## src/rtl/astro_game_ctrl_if.sv

```systemverilog
// Event and status bundle between the sprite/VGA datapath and the game-flow sequencer.
// The datapath side (master) raises the tick/shot/hit events; the sequencer (slave) returns game status.
interface astro_game_ctrl_if;
    logic       tick_en;
    logic       shot_fired;
    logic       shot_done;
    logic       hit;
    logic [1:0] state;
    logic       active_player;
    logic [3:0] p1_score;
    logic [3:0] p2_score;
    logic [3:0] shots_left;
    logic [3:0] round;
    logic       game_en;
    logic       shot_armed;
    logic       target_reset;
    logic [1:0] winner;

    modport master (
        output tick_en, shot_fired, shot_done, hit,
        input  state, active_player, p1_score, p2_score, shots_left, round,
               game_en, shot_armed, target_reset, winner
    );

    modport slave (
        input  tick_en, shot_fired, shot_done, hit,
        output state, active_player, p1_score, p2_score, shots_left, round,
               game_en, shot_armed, target_reset, winner
    );
endinterface

```

## src/rtl/astro_game_ctrl.sv

```systemverilog
// Game-flow sequencer for the two-player barrier shooter: turns, shots, scores, rounds and pauses.
//
//  state   | meaning
//  QI      | idle, waiting for a rising edge of the start switch
//  QGAME_1 | player 1 turn (paused while the pause counter is non-zero)
//  QGAME_2 | player 2 turn (paused while the pause counter is non-zero)
//  QDONE   | game over, results held until start is released
module astro_game_ctrl #(
    parameter int WIN_SCORE      = 10,
    parameter int SHOTS_PER_TURN = 5,
    parameter int MAX_ROUNDS     = 3,
    parameter int PAUSE_TICKS    = 32
) (
    input  logic              board_clk,
    input  logic              reset,
    input  logic              start,
    astro_game_ctrl_if.slave  gif
);

    typedef enum logic [1:0] {
        QI      = 2'b00,
        QGAME_1 = 2'b01,
        QGAME_2 = 2'b10,
        QDONE   = 2'b11
    } state_t;

    localparam logic [3:0] WIN_C    = 4'(WIN_SCORE);
    localparam logic [3:0] SHOTS_C  = 4'(SHOTS_PER_TURN);
    localparam logic [3:0] ROUNDS_C = 4'(MAX_ROUNDS);
    localparam logic [7:0] PAUSE_C  = 8'(PAUSE_TICKS);

    logic       start_meta_q, start_sync_q, start_prev_q;
    logic       start_rise;

    state_t     state_q, state_d;
    logic [3:0] p1_score_q, p1_score_d;
    logic [3:0] p2_score_q, p2_score_d;
    logic [3:0] shots_q, shots_d;
    logic [3:0] round_q, round_d;
    logic [1:0] winner_q, winner_d;
    logic       in_flight_q, in_flight_d;
    logic [7:0] pause_q, pause_d;
    logic       target_reset_q, target_reset_d;

    logic       in_game;
    logic       game_en;
    logic       shot_armed;
    logic [3:0] p1_inc, p2_inc;

    // Two-flop synchronizer for the start switch plus a delayed copy for edge detection.
    always_ff @(posedge board_clk or posedge reset) begin
        if (reset) begin
            start_meta_q <= 1'b0;
            start_sync_q <= 1'b0;
            start_prev_q <= 1'b0;
        end else begin
            start_meta_q <= start;
            start_sync_q <= start_meta_q;
            start_prev_q <= start_sync_q;
        end
    end

    assign start_rise = start_sync_q & ~start_prev_q;

    assign in_game    = (state_q == QGAME_1) || (state_q == QGAME_2);
    assign game_en    = in_game && (pause_q == 8'd0);
    assign shot_armed = game_en && !in_flight_q && (shots_q != 4'd0);

    // Scores never pass WIN_SCORE, so a 4-bit score cannot wrap.
    assign p1_inc = (p1_score_q >= WIN_C) ? WIN_C : p1_score_q + 4'd1;
    assign p2_inc = (p2_score_q >= WIN_C) ? WIN_C : p2_score_q + 4'd1;

    // Game state, scores, shot bookkeeping and pause counter registers.
    always_ff @(posedge board_clk or posedge reset) begin
        if (reset) begin
            state_q        <= QI;
            p1_score_q     <= 4'd0;
            p2_score_q     <= 4'd0;
            shots_q        <= 4'd0;
            round_q        <= 4'd0;
            winner_q       <= 2'b00;
            in_flight_q    <= 1'b0;
            pause_q        <= 8'd0;
            target_reset_q <= 1'b0;
        end else begin
            state_q        <= state_d;
            p1_score_q     <= p1_score_d;
            p2_score_q     <= p2_score_d;
            shots_q        <= shots_d;
            round_q        <= round_d;
            winner_q       <= winner_d;
            in_flight_q    <= in_flight_d;
            pause_q        <= pause_d;
            target_reset_q <= target_reset_d;
        end
    end

    // Next-state logic; within a turn a hit outranks shot_done, which outranks a new shot.
    always_comb begin
        state_d        = state_q;
        p1_score_d     = p1_score_q;
        p2_score_d     = p2_score_q;
        shots_d        = shots_q;
        round_d        = round_q;
        winner_d       = winner_q;
        in_flight_d    = in_flight_q;
        pause_d        = pause_q;
        target_reset_d = 1'b0;

        if ((pause_q != 8'd0) && gif.tick_en) begin
            pause_d = pause_q - 8'd1;
        end

        case (state_q)
            QI: begin
                if (start_rise) begin
                    state_d        = QGAME_1;
                    p1_score_d     = 4'd0;
                    p2_score_d     = 4'd0;
                    round_d        = 4'd1;
                    shots_d        = SHOTS_C;
                    winner_d       = 2'b00;
                    in_flight_d    = 1'b0;
                    pause_d        = 8'd0;
                    target_reset_d = 1'b1;
                end
            end
            QGAME_1, QGAME_2: begin
                if (game_en) begin
                    if (gif.hit && in_flight_q) begin
                        in_flight_d    = 1'b0;
                        target_reset_d = 1'b1;
                        if (state_q == QGAME_1) begin
                            p1_score_d = p1_inc;
                            if (p1_inc == WIN_C) begin
                                state_d  = QDONE;
                                winner_d = 2'b01;
                            end
                        end else begin
                            p2_score_d = p2_inc;
                            if (p2_inc == WIN_C) begin
                                state_d  = QDONE;
                                winner_d = 2'b10;
                            end
                        end
                    end else if (gif.shot_done && in_flight_q) begin
                        in_flight_d = 1'b0;
                    end else if (gif.shot_fired && shot_armed) begin
                        in_flight_d = 1'b1;
                        shots_d     = shots_q - 4'd1;
                    end else if ((shots_q == 4'd0) && !in_flight_q) begin
                        if ((state_q == QGAME_2) && (round_q == ROUNDS_C)) begin
                            state_d = QDONE;
                            if (p1_score_q > p2_score_q) begin
                                winner_d = 2'b01;
                            end else if (p2_score_q > p1_score_q) begin
                                winner_d = 2'b10;
                            end else begin
                                winner_d = 2'b11;
                            end
                        end else begin
                            if (state_q == QGAME_1) begin
                                state_d = QGAME_2;
                            end else begin
                                state_d = QGAME_1;
                                round_d = round_q + 4'd1;
                            end
                            shots_d        = SHOTS_C;
                            target_reset_d = 1'b1;
                            pause_d        = PAUSE_C;
                        end
                    end
                end
            end
            QDONE: begin
                if (!start_sync_q) begin
                    state_d = QI;
                end
            end
            default: state_d = QI;
        endcase
    end

    assign gif.state         = state_q;
    assign gif.active_player = (state_q == QGAME_2);
    assign gif.p1_score      = p1_score_q;
    assign gif.p2_score      = p2_score_q;
    assign gif.shots_left    = shots_q;
    assign gif.round         = round_q;
    assign gif.game_en       = game_en;
    assign gif.shot_armed    = shot_armed;
    assign gif.target_reset  = target_reset_q;
    assign gif.winner        = winner_q;

endmodule
```

## src/flat_wrapper.sv

```systemverilog
// flat-port wrapper written by rule: the top's interface ports become plain ports
module astro_game_ctrl_flat 
#(
    parameter int WIN_SCORE      = 10,
    parameter int SHOTS_PER_TURN = 5,
    parameter int MAX_ROUNDS     = 3,
    parameter int PAUSE_TICKS    = 32
)
  (board_clk, reset, start, gif_tick_en, gif_shot_fired, gif_shot_done, gif_hit, gif_state, gif_active_player, gif_p1_score, gif_p2_score, gif_shots_left, gif_round, gif_game_en, gif_shot_armed, gif_target_reset, gif_winner);
  astro_game_ctrl_if gif_i ();
  input  logic board_clk;
  input  logic reset;
  input  logic start;
  input wire logic [$bits(gif_i.tick_en)-1:0] gif_tick_en;
  input wire logic [$bits(gif_i.shot_fired)-1:0] gif_shot_fired;
  input wire logic [$bits(gif_i.shot_done)-1:0] gif_shot_done;
  input wire logic [$bits(gif_i.hit)-1:0] gif_hit;
  output wire logic [$bits(gif_i.state)-1:0] gif_state;
  output wire logic [$bits(gif_i.active_player)-1:0] gif_active_player;
  output wire logic [$bits(gif_i.p1_score)-1:0] gif_p1_score;
  output wire logic [$bits(gif_i.p2_score)-1:0] gif_p2_score;
  output wire logic [$bits(gif_i.shots_left)-1:0] gif_shots_left;
  output wire logic [$bits(gif_i.round)-1:0] gif_round;
  output wire logic [$bits(gif_i.game_en)-1:0] gif_game_en;
  output wire logic [$bits(gif_i.shot_armed)-1:0] gif_shot_armed;
  output wire logic [$bits(gif_i.target_reset)-1:0] gif_target_reset;
  output wire logic [$bits(gif_i.winner)-1:0] gif_winner;
  assign gif_i.tick_en = gif_tick_en;
  assign gif_i.shot_fired = gif_shot_fired;
  assign gif_i.shot_done = gif_shot_done;
  assign gif_i.hit = gif_hit;
  assign gif_state = gif_i.state;
  assign gif_active_player = gif_i.active_player;
  assign gif_p1_score = gif_i.p1_score;
  assign gif_p2_score = gif_i.p2_score;
  assign gif_shots_left = gif_i.shots_left;
  assign gif_round = gif_i.round;
  assign gif_game_en = gif_i.game_en;
  assign gif_shot_armed = gif_i.shot_armed;
  assign gif_target_reset = gif_i.target_reset;
  assign gif_winner = gif_i.winner;
  astro_game_ctrl #(.WIN_SCORE(WIN_SCORE), .SHOTS_PER_TURN(SHOTS_PER_TURN), .MAX_ROUNDS(MAX_ROUNDS), .PAUSE_TICKS(PAUSE_TICKS)) u_core (.board_clk(board_clk), .reset(reset), .start(start), .gif(gif_i));
endmodule
```

## config.mk

```make
export PLATFORM = asap7
export DESIGN_NAME = astro_game_ctrl_flat
export DESIGN_NICKNAME = d
export VERILOG_FILES = /design/src/rtl/astro_game_ctrl_if.sv /design/src/rtl/astro_game_ctrl.sv /design/src/flat_wrapper.sv
export SDC_FILE = /design/constraint.sdc
export NUM_CORES = 1
export LEC_CHECK = 0
export BUFFER_PORTS_ARGS = -buffer_cell BUFx2_ASAP7_75t_R
export CAP_MARGIN = 25
export CORE_ASPECT_RATIO = 2
export CORE_UTILIZATION = 58
export CORNER = BC
export DETAILED_ROUTE_END_ITERATION = 6
export PLACE_DENSITY = 0.83
export REMOVE_ABC_BUFFERS = 1
export SYNTH_ARGS = -nofsm -noshare
export SYNTH_HDL_FRONTEND = slang
export SYNTH_SLANG_ARGS = --single-unit
```

## constraint.sdc

```tcl
# times in ps, capacitances in fF
create_clock -name board_clk -period 290 [get_ports board_clk]
set_input_delay 14.5 -clock board_clk [delete_from_list [all_inputs] [get_ports board_clk]]
set_output_delay 14.5 -clock board_clk [all_outputs]
set_load 1 [all_outputs]
```

After elaboration in Yosys (flattened, before gate mapping). Index checks and enable logic that the tools add are counted.

Add/subtract/negate cells: 5. Magnitude comparators: 4. Eq/ne operators: 26. Muxes and demuxes: 77. Bitwise operators: 2. Reduce and logical (&&, ||, !) cells: 25.

Operator list (number): 4-bit 2-to-1 mux (24); 8-bit 2-to-1 mux (8); 2-bit 2-to-1 mux (23); 4-bit case mux with 2 select lines (4); 9-bit AND reduction (2); 8-bit case mux with 2 select lines (1); 1-bit 2-to-1 mux (13); 4-bit by 1-bit adder with 4-bit output, second input constant (3); 2-bit != test, second input constant (6); 2-bit by 1-bit != test with 1-bit output, second input constant (5); 5-bit AND reduction (2); 1-bit logical AND (9); 3-bit by 1-bit != test with 1-bit output, second input constant (3); 3-bit by 2-bit != test with 1-bit output, second input constant (3); 4-bit equality test, second input constant (2); 4-bit >= comparator, second input constant (2); 4-bit greater-than comparator (2); 8-bit zero test (1); 4-bit != test, second input constant (2); 8-bit AND reduction (1); 8-bit nonzero test (1); 8-bit by 1-bit subtractor with 8-bit output, second input constant (1); 7-bit AND reduction (1); 2-bit case mux with 3 select lines (1); other kinds (17) (19).

Register bits after elaboration: 33. Input port bits: 7. Output and inout bits: 24. Logic and storage cells: 151.

Longest topological paths before layout. Gate-level depths: netlist of run 1.

Word-level depth: 11. Gate-level depth with buffers: 9. Mapped depth without buffers: 6.

Worst setup path before layout of run 1. No wires, ideal clock.

Kind: register to register. Start point: register u_core.pause_q[6]. End point: register u_core.round_q[3], in the netlist u_core.gif.round[3]. Data arrival time: 215.5 ps. Setup slack: 60.0 ps. Stages on the path, launching flop included: 8. Period minus slack after synthesis: 230.0 ps. Cell sequence: DFFASRHQNx1 > AND4x1 > AND2x2 > AND5x1 > OA211x2 > BUFx6f > AND5x1 > OR3x2.

Longest elaborated chain between the ends: 7.

Ends and longest elaborated chain: start, declared (line astro_game_ctrl.sv:42) `logic [7:0] pause_q, pause_d;`; start signal, assigned (line astro_game_ctrl.sv:93) `pause_q <= pause_d;`; 8-bit zero test (*) (line astro_game_ctrl.sv:66) `assign game_en = in_game && (pause_q == 8'd0);`; 1-bit logical AND (*) (line astro_game_ctrl.sv:66); 1-bit logical AND (2 in series) (line astro_game_ctrl.sv:67) `assign shot_armed = game_en && !in_flight_q && (shots_q != 4'd0);`; 1-bit logical AND (line astro_game_ctrl.sv:148) `end else if (gif.shot_fired && shot_armed) begin`; 2-bit != test (no line); 9-bit AND reduction (no line) (*); end signal, assigned (line astro_game_ctrl.sv:90) `round_q <= round_d;`; end, declared (line astro_game_ctrl.sv:39) `logic [3:0] round_q, round_d;`.

Mark *: on every way between the ends. The rest lies on a longest branch, timed or not. A chain may end at the register's enable or synchronous reset.

Worst setup path in the final report of run 1.
Start point: register u_core.state_q[1], in the netlist u_core.gif.state[1]. End point: register u_core.round_q[3], in the netlist u_core.gif.round[3].

Longest elaborated chain between the ends: 8.

Ends and longest elaborated chain: start, declared (line astro_game_ctrl.sv:35) `state_t state_q, state_d;`; start signal, assigned (line astro_game_ctrl.sv:86) `state_q <= state_d;`; 2-bit by 1-bit equality test with 1-bit output or 2-bit equality test (tied branches); 1-bit logical OR (line astro_game_ctrl.sv:65) `assign in_game = (state_q == QGAME_1) || (state_q == QGAME_2);`; 1-bit logical AND (line astro_game_ctrl.sv:66); 1-bit logical AND (2 in series) (line astro_game_ctrl.sv:67); 1-bit logical AND (line astro_game_ctrl.sv:148); 2-bit != test (no line); 9-bit AND reduction (no line).

Several ways; a longest one is shown, not always the timed one.

==> impl_metrics.yaml, run 1 <==
clocking:
  clock_path_buffers: 2
  clkTransAtPathRegs_ps: 24
  post_cts_resized: 0
  cts_tree: "built"
  clock-sinks: 33
  h-tree-depth: 2
  clock_latency_ps: 39
  cts_made_buffers: 5
  clockRootBuffer: "BUFx2"
detailed_routing:
  vias: 2303
  drtAntennaViolNets: 0
  wl_m4_um: 48
  drcViolationCount: 0
  routed-wl-m3_um: 352
  drtIter0Drc: 51
  wl_m2_um: 183
  drtPass1Iterations: 4
  avgViaCountPerCell: 6.34
  totalWireLength_um: 604
  wire_per_inst_um: 1.66
sta:
  fin_worst_skew_ps: 4.44
  max_freq_ghz: 3.91
  setup_ws_ps: 34.4
  finalCritPeriodShare: 0.881
  slew_violations: 0
  fin_crit_ps: 256
  rsz0062_at_grt: "no"
  final-setup-viol-count: 0
  worstMarginPinSlew_ps: 203
  setup_tns_ps: 0
  slew_headroom: 0.365
  hold_viol: 0
global_routing:
  first_global_vias: 2175
  grt_max_degree: 34
  overflow: 0
  gr-usage-all-layers: 0.0880
  grt_pass1_wl_um: 978
floorplanning:
  initial_core_util: 0.602
  dieArea_sq_um: 88.2
  dieHeight_um: 12.3
  rows: 37
  fp.dieW_um: 7.16
  ios: 31
  core_sq_um: 51.2
worst_setup_path:
  start_kind: "flip-flop"
  path_class: "reg -> reg"
  crit_fanout: 10
  crit_path_end_kind: "flip-flop"
  worstPathRequired_ps: 318
  cp.arrival_ps: 283
cells_and_area:
  nFillCells: 284
  diodes: 0
  finalNetCount: 295
  seq_area_sq_um: 12.5
  synthToLayoutAreaGrowth_pct: 18.4
  drive_above_1_share: 0.346
  multi_input_area_sq_um: 15.8
power:
  sw_frac_of_total: 0.422
  pwr-share-comb: 0.551
  p_switching_uw: 414
  powerDensity_nw_per_um2: 26900
  ir_worst_vdd_v: 0.0108
  leakage_nw: 18.7
  intPower_uw: 568
  seq_power_share: 0.342
  p_clk_frac: 0.107
yosys:
  synthCells: 226
  synth-seq-area-share: 0.405
  syn-cell-area_sq_um: 30.9
  ys.flop_type: "DFFASRHQNx1"
  synth_warnings: 1
  ys_types: 33
  syn_avg_cell_area_sq_um: 0.137
  synth-async-reset-ratio: 1.00
  synth_seq_cells: 33
placement:
  dp_slack_ps: 37.6
  place.gp.congestion: 0.565
  portBuffers: 30
  hpwl_um: 468
outcome:
  status: "complete, no violations"
run:
  cap_viol_max_count: 0
hold_path:
  hold_path.class: "in -> reg"
## layout make-up
cell class              count  share of cell area
well taps                  74              0.0590
flip-flops and latches     33               0.342
multi-input cells         150               0.433
tie cells                  33              0.0395
inverters                  29              0.0347
repair buffers             36              0.0726
clock buffers               7              0.0168
clock inverters             1             0.00199
## metrics by stage
| stage | instances | hold slack, ps | area (sq um) | power, mW | util |
|---|---|---|---|---|---|
| final | 363 | 2.38 | 36.6 | 0.982 | 0.713 |
| after global routing | 363 | 1.13 | 36.6 | 1.01 | 0.713 |
| after CTS | 363 | 1.73 | 36.6 | 0.980 | 0.713 |
| after detailed placement | 351 | 15.7 | 35.6 | 0.876 | 0.694 |
| after global placement | 351 | 15.8 | 35.6 | 0.870 | 0.694 |
| after floorplan | 245 | 4.53 | 31.1 | 0.764 | - |
## routing by layer
layer | global-route usage | part of all wire | vias to the layer above
M7 | 0 | 0 | -
M6 | 0 | 0 | 0
M5 | 0.0322 | 0.031 | 0
M4 | 0.0249 | 0.079 | 25
M3 | 0.209 | 0.58 | 126
M2 | 0.157 | 0.30 | 1283
M1 | - | - | 869
## cell usage after synthesis (all sizes together), types with 2 or more instances
cell type	count	area, sq um
OAI21	7	0.816
OR2	7	0.612
DFFASRHQN	33	12.5
OR3	8	0.714
NAND3	2	0.452
AO22	2	0.262
AOI21	8	0.933
INV	29	1.27
AO21	14	1.22
OA21	17	1.74
AND3	7	0.612
AO221	2	0.292
AND4	10	1.02
AO32	3	0.350
NOR2	13	1.14
MAJ	2	0.262
NAND2	9	0.787
OR5	3	0.350
BUF	13	1.21
XNOR2	6	0.962
OA211	6	0.700
AND2	15	1.31
AND5	4	0.467
## kinds of logic after synthesis
group / after synthesis / synth area share
compound gates: 62 / 0.222
xor+xnor: 7 / 0.0368
fa+ha+maj: 2 / 0.00850
buf+inv: 42 / 0.0803
flops: 33 / 0.405
other cells: 1 / 0.00142
simple gates: 79 / 0.245
## path summary, 6_finish.rpt
kind | start | endpoint | slack [ps] | cells past startpoint
max reg2reg | u_core.gif.state[1] | u_core.gif.round[3] | 34 | 6
min reg2reg | u_core.start_meta_q | u_core.start_sync_q | 33 | 1
max in group asynchronous | reset | u_core.gif.round[0] | 234 | 2
min in group asynchronous | reset | u_core.gif.p2_score[3] | 24 | 2
max | u_core.gif.state[1] | u_core.gif.round[3] | 34 | 6
min | gif_shot_done | u_core.in_flight_q | 2 | 4
## cells in the final DEF (no fill, tap or decap), types with 2 or more instances in the layout
cell,Yosys,routed
OA211x2,6,6
AND5x1,4,4
AO221x1,2,2
DFFASRHQNx1,33,33
BUFx3,0,2
INVx1,29,29
AOI21x1,8,8
AND3x1,7,7
AND2x2,15,15
NAND2x1,9,9
XNOR2x2,6,6
NOR2x1,13,13
TIEHIx1,1,33
AO32x1,3,3
OA21x2,17,17
OR5x1,3,3
OAI21x1,7,7
OR2x2,7,7
OR3x1,7,7
BUFx2,9,40
AO22x1,2,2
AO21x1,14,14
AND4x1,10,10
MAJx2,2,2
## timing repair
| action | CTS | global route |
|---|---|---|
| hold endpoints to repair | 2 | 0 |
| setup buffers | 0 | 0 |
| hold buffers | 4 | 0 |
## worst max-delay path, cell delays in order, from the launching register on
cell         delay (ps)
DFFASRHQNx1          70
XOR2x1               34
AND3x1               38
NAND3x2              23
OA211x2              32
AND5x1               31
OR3x2                14
## sequential cells by signal (all words and copies together) (netlist names)
register                 cells
u_core.gif.target_reset      1
u_core.in_flight_q           1
u_core.start_prev_q          1
u_core.pause_q               8
u_core.gif.state             2
u_core.start_sync_q          1
u_core.gif.round             4
u_core.gif.shots_left        4
u_core.gif.winner            2
u_core.start_meta_q          1
u_core.gif.p2_score          4
u_core.gif.p1_score          4
## power by group through the flow
stage               combinational, mW  sequential [mW]  clock (mW)
floorplan                       0.432            0.331           0
global placement                0.533            0.338           0
detailed placement              0.536            0.340           0
CTS                             0.540            0.335       0.105
global route                    0.562            0.341       0.110
finish                          0.541            0.336       0.105
(Power assumes the default switching activity.)
==> inputs of run 2 (changes only) <==
==> constraint.sdc (replaced) <==
# times in ps, capacitances in fF
create_clock -name board_clk -period 290 [get_ports board_clk]
set_input_delay 58 -clock board_clk [delete_from_list [all_inputs] [get_ports board_clk]]
set_output_delay 58 -clock board_clk [all_outputs]
set_load 1 [all_outputs]
==> run 2 against run 1 <==
  * Clock power grew 29%
  * Worst hold slack gained 13 ps
  * Total power grew 3.0%
  * Global-route usage grew 0.057 points
  * Clock skew shrank 0.51 ps
  * Design area grew 0.16%
  * Via count shrank 0.74%
  * Setup slack lost 24 ps
  * Flip-flop and latch count is the same
  * Register-to-register slack gained 3 ps
  * Sequential share of layout area shrank 0.054 points
  * Critical path depth shrank 2
  * Critical path type is now reg -> out
  * Largest cell class unchanged
  * Largest power group unchanged
==> impl_metrics.yaml, run 2 (same netlist as run 1, synthesis figures left out) <==
floorplanning:
  dieArea_sq_um: 88.2
  initial_core_util: 0.602
  rows: 37
  fp.dieW_um: 7.16
  dieHeight_um: 12.3
  core_sq_um: 51.2
  ios: 31
detailed_routing:
  wire_per_inst_um: 1.66
  avgViaCountPerCell: 6.35
  totalWireLength_um: 596
  vias: 2286
  wl_m2_um: 171
  drtAntennaViolNets: 0
  drcViolationCount: 0
  routed-wl-m3_um: 347
  drtPass1Iterations: 2
  drtIter0Drc: 39
  wl_m4_um: 55
worst_setup_path:
  crit_path_end_kind: "output port"
  crit_fanout: 10
  worstPathRequired_ps: 232
  r2r.worst_path.cells: 6
  start_kind: "flip-flop"
  regToRegSetupSlack_ps: 38
  path_class: "reg -> out"
  cp.arrival_ps: 222
clocking:
  cts_setup_buffers: 0
  post_cts_resized: 0
  clockRootBuffer: "BUFx2"
  cts_made_buffers: 5
  cts_tree: "built"
  ctsHoldBuffers: 0
  h-tree-depth: 2
  clock_path_buffers: 2
  clkTransAtPathRegs_ps: 24
  clock-sinks: 33
  clock_latency_ps: 39
power:
  intPower_uw: 599
  p_clk_frac: 0.134
  sw_frac_of_total: 0.407
  p_total_mw: 1.01
  p_switching_uw: 412
  leakage_nw: 18.9
  pwr-share-comb: 0.541
  seq_power_share: 0.325
  powerDensity_nw_per_um2: 27600
  ir_worst_vdd_v: 0.0108
global_routing:
  grt_pass1_wl_um: 999
  grt_max_degree: 34
  gr-usage-all-layers: 0.0885
  overflow: 0
  first_global_vias: 2224
hold_path:
  holdPathStages: 1
  hold_path.class: "in -> reg"
sta:
  slew_violations: 0
  fin_worst_skew_ps: 3.93
  final-setup-viol-count: 0
  hold_viol: 0
  slew_headroom: 0.737
  finalCritPeriodShare: 0.964
  setup_tns_ps: 0
  rsz0062_at_grt: "no"
  max_freq_ghz: 3.58
  setup_ws_ps: 10.4
  fin_crit_ps: 280
  worstMarginPinSlew_ps: 84.2
cells_and_area:
  diodes: 0
  synthToLayoutAreaGrowth_pct: 18.6
  largest_reg_flops: 8
  drive_above_1_share: 0.339
  finalNetCount: 292
  mostFrequentLayoutCells: "BUFx2 (35), DFFASRHQNx1 (33), TIEHIx1 (33)"
  top_register: "u_core.pause_q"
  mostFrequentLayoutCell: "BUFx2"
placement:
  place.gp.congestion: 0.560
  portBuffers: 30
  hpwl_um: 461
  dp_slack_ps: 42.3
outcome:
  status: "complete, no violations"
run:
  cap_viol_max_count: 0
==> run 2: cell count changes in the layout (fill, tap and decap cells not counted), sizes merged <==
cell	delta
BUF	-2
INV	-1
==> run 2: path summary, 6_finish.rpt <==
check / from / endpoint
worst max-delay path: u_core.gif.state[0] / gif_shot_armed
worst min-delay path: start / u_core.start_meta_q
worst max register to register: u_core.gif.state[0] / u_core.gif.round[3]
worst min register to register: u_core.start_meta_q / u_core.start_sync_q
max in group asynchronous: reset / u_core.gif.shots_left[3]
min in group asynchronous: reset / u_core.gif.p2_score[2]
==> run 2: worst max-delay path, cell delays in order, from the launching register on <==
cell         delay [ps]
DFFASRHQNx1          69
XOR2x1               32
AND3x1               44
AND2x2               21
BUFx2                14
==> run 2: stage by stage <==
step	cell area [sq um]	hold WS [ps]	utilization	instances
after floorplan	31.1	30.8	-	245
after global placement	35.7	31.0	0.696	352
after detailed placement	35.7	31.6	0.696	352
after CTS	36.6	14.6	0.714	360
after global routing	36.6	12.8	0.714	360
final	36.6	15.2	0.714	360
==> run 2: metal layers <==
layer	vias to the layer above	GRT usage	share of wire
M3	141	0.208	0.58
M4	23	0.0278	0.092
M5	0	0.0303	0.037
M1	862	-	-
M6	0	0	0
M2	1260	0.160	0.29
M7	-	0	0
==> run 2: final cells by class <==
cell class,count,area [sq um]
tap,74,2.16
timing repair buffer,33,2.45
tie,33,1.44
inverter,29,1.27
multi-input combinational,150,15.8
fill,284,14.6
sequential,33,12.5
clock buffer,8,0.948
==> run 2: power groups by stage <==
stage / combinational, mW / clock, mW / sequential (mW)
floorplan: 0.432 / 0 / 0.331
global placement: 0.542 / 0 / 0.331
detailed placement: 0.544 / 0 / 0.333
CTS: 0.547 / 0.137 / 0.328
global route: 0.571 / 0.141 / 0.334
finish: 0.546 / 0.135 / 0.329
==> inputs of run 3 (changes only) <==
--- a/config.mk
+++ b/config.mk
@@ -5,13 +5,15 @@
 export SDC_FILE = /design/constraint.sdc
 export NUM_CORES = 1
 export LEC_CHECK = 0
+export ABC_AREA = 1
 export BUFFER_PORTS_ARGS = -buffer_cell BUFx2_ASAP7_75t_R
 export CAP_MARGIN = 25
 export CORE_ASPECT_RATIO = 2
-export CORE_UTILIZATION = 58
+export CORE_UTILIZATION = 61
 export CORNER = BC
+export CTS_BUF_LIST = BUFx2_ASAP7_75t_R BUFx4_ASAP7_75t_R BUFx8_ASAP7_75t_R
 export DETAILED_ROUTE_END_ITERATION = 6
-export PLACE_DENSITY = 0.83
+export PLACE_DENSITY = 0.86
 export REMOVE_ABC_BUFFERS = 1
 export SYNTH_ARGS = -nofsm -noshare
 export SYNTH_HDL_FRONTEND = slang
==> run 3 against run 2 <==
  * Clock skew is 1.3 ps lower
  * Critical path depth is 2 higher
  * Clock-buffer cell count is 1 lower
  * Via count is 4.1% higher
  * Design area is 17% higher
  * Non-clock buffer count is 2 lower
  * Combinational power is 53% higher
  * Global-route usage hardly changed
  * Critical endpoint unchanged
  * Worst hold slack worse by 0.33 ps
==> impl_metrics.yaml, run 3 <==
floorplanning:
  ios: 31
  core_sq_um: 58.9
  initial_core_util: 0.623
  fp.dieW_um: 7.48
  dieHeight_um: 13.0
  dieArea_sq_um: 97.0
  rows: 40
detailed_routing:
  vias: 2380
  drtIter0Drc: 39
  avgViaCountPerCell: 5.68
  drcViolationCount: 0
  wl_m2_um: 180
  routed-wl-m3_um: 414
  drtPass1Iterations: 4
  totalWireLength_um: 656
  highest_layer: "M5"
  drtAntennaViolNets: 0
  wire_per_inst_um: 1.57
  wl_m4_um: 39
clocking:
  clkTransAtPathRegs_ps: 15
  ctsHoldBuffers: 0
  post_cts_resized: 0
  clockRootBuffer: "BUFx4"
  clock-sinks: 33
  clock_path_buffers: 2
  cts_setup_buffers: 0
  clock_latency_ps: 41
  cts_made_buffers: 5
  cts_tree: "built"
  h-tree-depth: 2
sta:
  finalCritPeriodShare: 0.928
  max_freq_ghz: 3.71
  worstMarginPinSlew_ps: 106
  final-setup-viol-count: 0
  setup_tns_ps: 0
  fin_worst_skew_ps: 2.67
  slew_headroom: 0.670
  setup_ws_ps: 20.8
  rsz0062_at_grt: "no"
  fin_crit_ps: 269
  hold_ws_ps: 14.9
  hold_viol: 0
  slew_violations: 0
power:
  powerDensity_nw_per_um2: 30800
  leakage_nw: 21.8
  ir_worst_vdd_v: 0.0149
cells_and_area:
  diodes: 0
  largest_reg_flops: 8
  top_register: "u_core.pause_q"
  mostFrequentLayoutCells: "NAND2x1 (38), NOR2x1 (36), INVx1 (34)"
  mostFrequentLayoutCell: "NAND2x1"
  drive_above_1_share: 0.289
  final_util: 0.725
  nFillCells: 326
  multi_input_area_sq_um: 21.1
  finalNetCount: 345
  seq_area_sq_um: 12.5
  synthToLayoutAreaGrowth_pct: 16.5
worst_setup_path:
  crit_path_end_kind: "output port"
  critPathMaxStageDelay_ps: 63
  crit_path_cell_trace: "NAND2x1 -> NOR2x1 -> NAND2x1 -> NAND2x1 -> NOR2x2 -> BUFx2"
  r2r_end: "u_core.gif.shots_left[0]"
  worstPathRequired_ps: 232
  crit_fanout: 6
  r2r.worst_path.cells: 6
  cp.arrival_ps: 211
  regToRegSetupSlack_ps: 55
  critPathMostFrequentCell: "NAND2x1"
  rr_startpoint: "u_core.gif.state[0]"
  start_kind: "flip-flop"
  path_class: "reg -> out"
  cpMaxStageDelayCell: "DFFASRHQNx1"
global_routing:
  gr-usage-all-layers: 0.0882
  first_global_vias: 2408
  grt_pass1_wl_um: 1090
  overflow: 0
  grt_max_degree: 18
placement:
  hpwl_um: 560
  dp_slack_ps: 58.7
  portBuffers: 30
  place.gp.congestion: 0.530
yosys:
  yosysTopAreaCellShare: 0.341
  synth.most_common_cell: "NAND2x1"
  synth-async-reset-ratio: 1.00
  synthCells: 276
  syn_avg_cell_area_sq_um: 0.133
  syn-cell-area_sq_um: 36.7
  synth_top_area_cell: "DFFASRHQNx1"
  synth-seq-area-share: 0.341
  synthTopCellsByArea: "DFFASRHQNx1 (34%), NAND2x1 (9.1%), NOR2x1 (8.6%), OAI21x1 (6.0%), AOI21x1 (5.1%)"
  yosys-top-cells-count: "NAND2x1 (38), NOR2x1 (36), INVx1 (34)"
  ys_types: 32
  ys.flop_type: "DFFASRHQNx1"
  synth_seq_cells: 33
  synth_warnings: 1
hold_path:
  holdPathEnd: "u_core.start_meta_q"
  holdCritStartpoint: "start"
  hold_path.class: "in -> reg"
  holdPathStages: 1
outcome:
  status: "complete, no violations"
run:
  cap_viol_max_count: 0
-- run 3: cell types whose count changed in the layout (fill, tap and decap cells not counted), moves of 8 or more --
cell,change
AND4x1,-10
AOI21x1,+8
INVx2,+9
NAND2x1,+29
NAND3x1,+8
NOR2x1,+23
OA21x2,-10
OAI21x1,+12
-- run 3: kinds of logic (layout without fill, tap and decap cells) --
family / Yosys count / count (layout) / synth area share
AOI/OAI and AO/OA: 60 / 60 / 0.184
xor gates and xnor gates: 12 / 12 / 0.0525
adders and majority gates: 2 / 2 / 0.00716
buffers and inverters: 52 / 83 / 0.0811
DFF: 33 / 33 / 0.341
other: 1 / 33 / 0.00119
and+or+nand+nor: 116 / 116 / 0.333
-- run 3: worst max-delay path: cells and delay by family (launching register included) --
kind	cells	cell delay, ps
buf+inv	1	17
simple gates	5	88
flops	1	63
-- run 3: worst max-delay path by stage --
stage,from,end,cells after the start
6_report,u_core.gif.shots_left[0],gif_shot_armed,6
4_1_cts,u_core.gif.shots_left[0],gif_shot_armed,6
5_1_grt,u_core.gif.shots_left[0],gif_shot_armed,6
2_1_floorplan,u_core.gif.state[0],u_core.gif.shots_left[0],6
3_5_place_dp,u_core.gif.state[0],u_core.gif.shots_left[0],6
3_3_place_gp,u_core.gif.state[0],u_core.gif.shots_left[0],6
-- run 3: power breakdown --
| part | internal (mW) | switching (mW) | total, mW |
|---|---|---|---|
| clock network | 0.0731 | 0.0586 | 0.132 |
| registers | 0.242 | 0.107 | 0.348 |
| logic | 0.343 | 0.492 | 0.834 |
| total | 0.658 | 0.657 | 1.31 |
-- run 3: metal layers --
| metal | vias to the layer above | track usage |
|---|---|---|
| M3 | 90 | 0.227 |
| M7 | - | 0 |
| M5 | 0 | 0.0305 |
| M6 | 0 | 0 |
| M4 | 23 | 0.0242 |
| M1 | 949 | - |
| M2 | 1318 | 0.139 |
-- run 3: layout make-up --
type,instances,area share
clock buffer,7,0.0201
multi-input combinational,190,0.495
tie,33,0.0338
sequential,33,0.293
clock inverter,1,0.00136
tap,80,0.0546
timing repair buffer,31,0.0532
inverter,44,0.0495
-- run 3: stage by stage --
stage                     std cells  power [mW]  area, sq um
after floorplan                 300        1.06         37.2
after global placement          411        1.18         41.8
after detailed placement        411        1.19         41.8
after CTS                       419        1.32         42.7
after global routing            419        1.36         42.7
final                           419        1.31         42.7
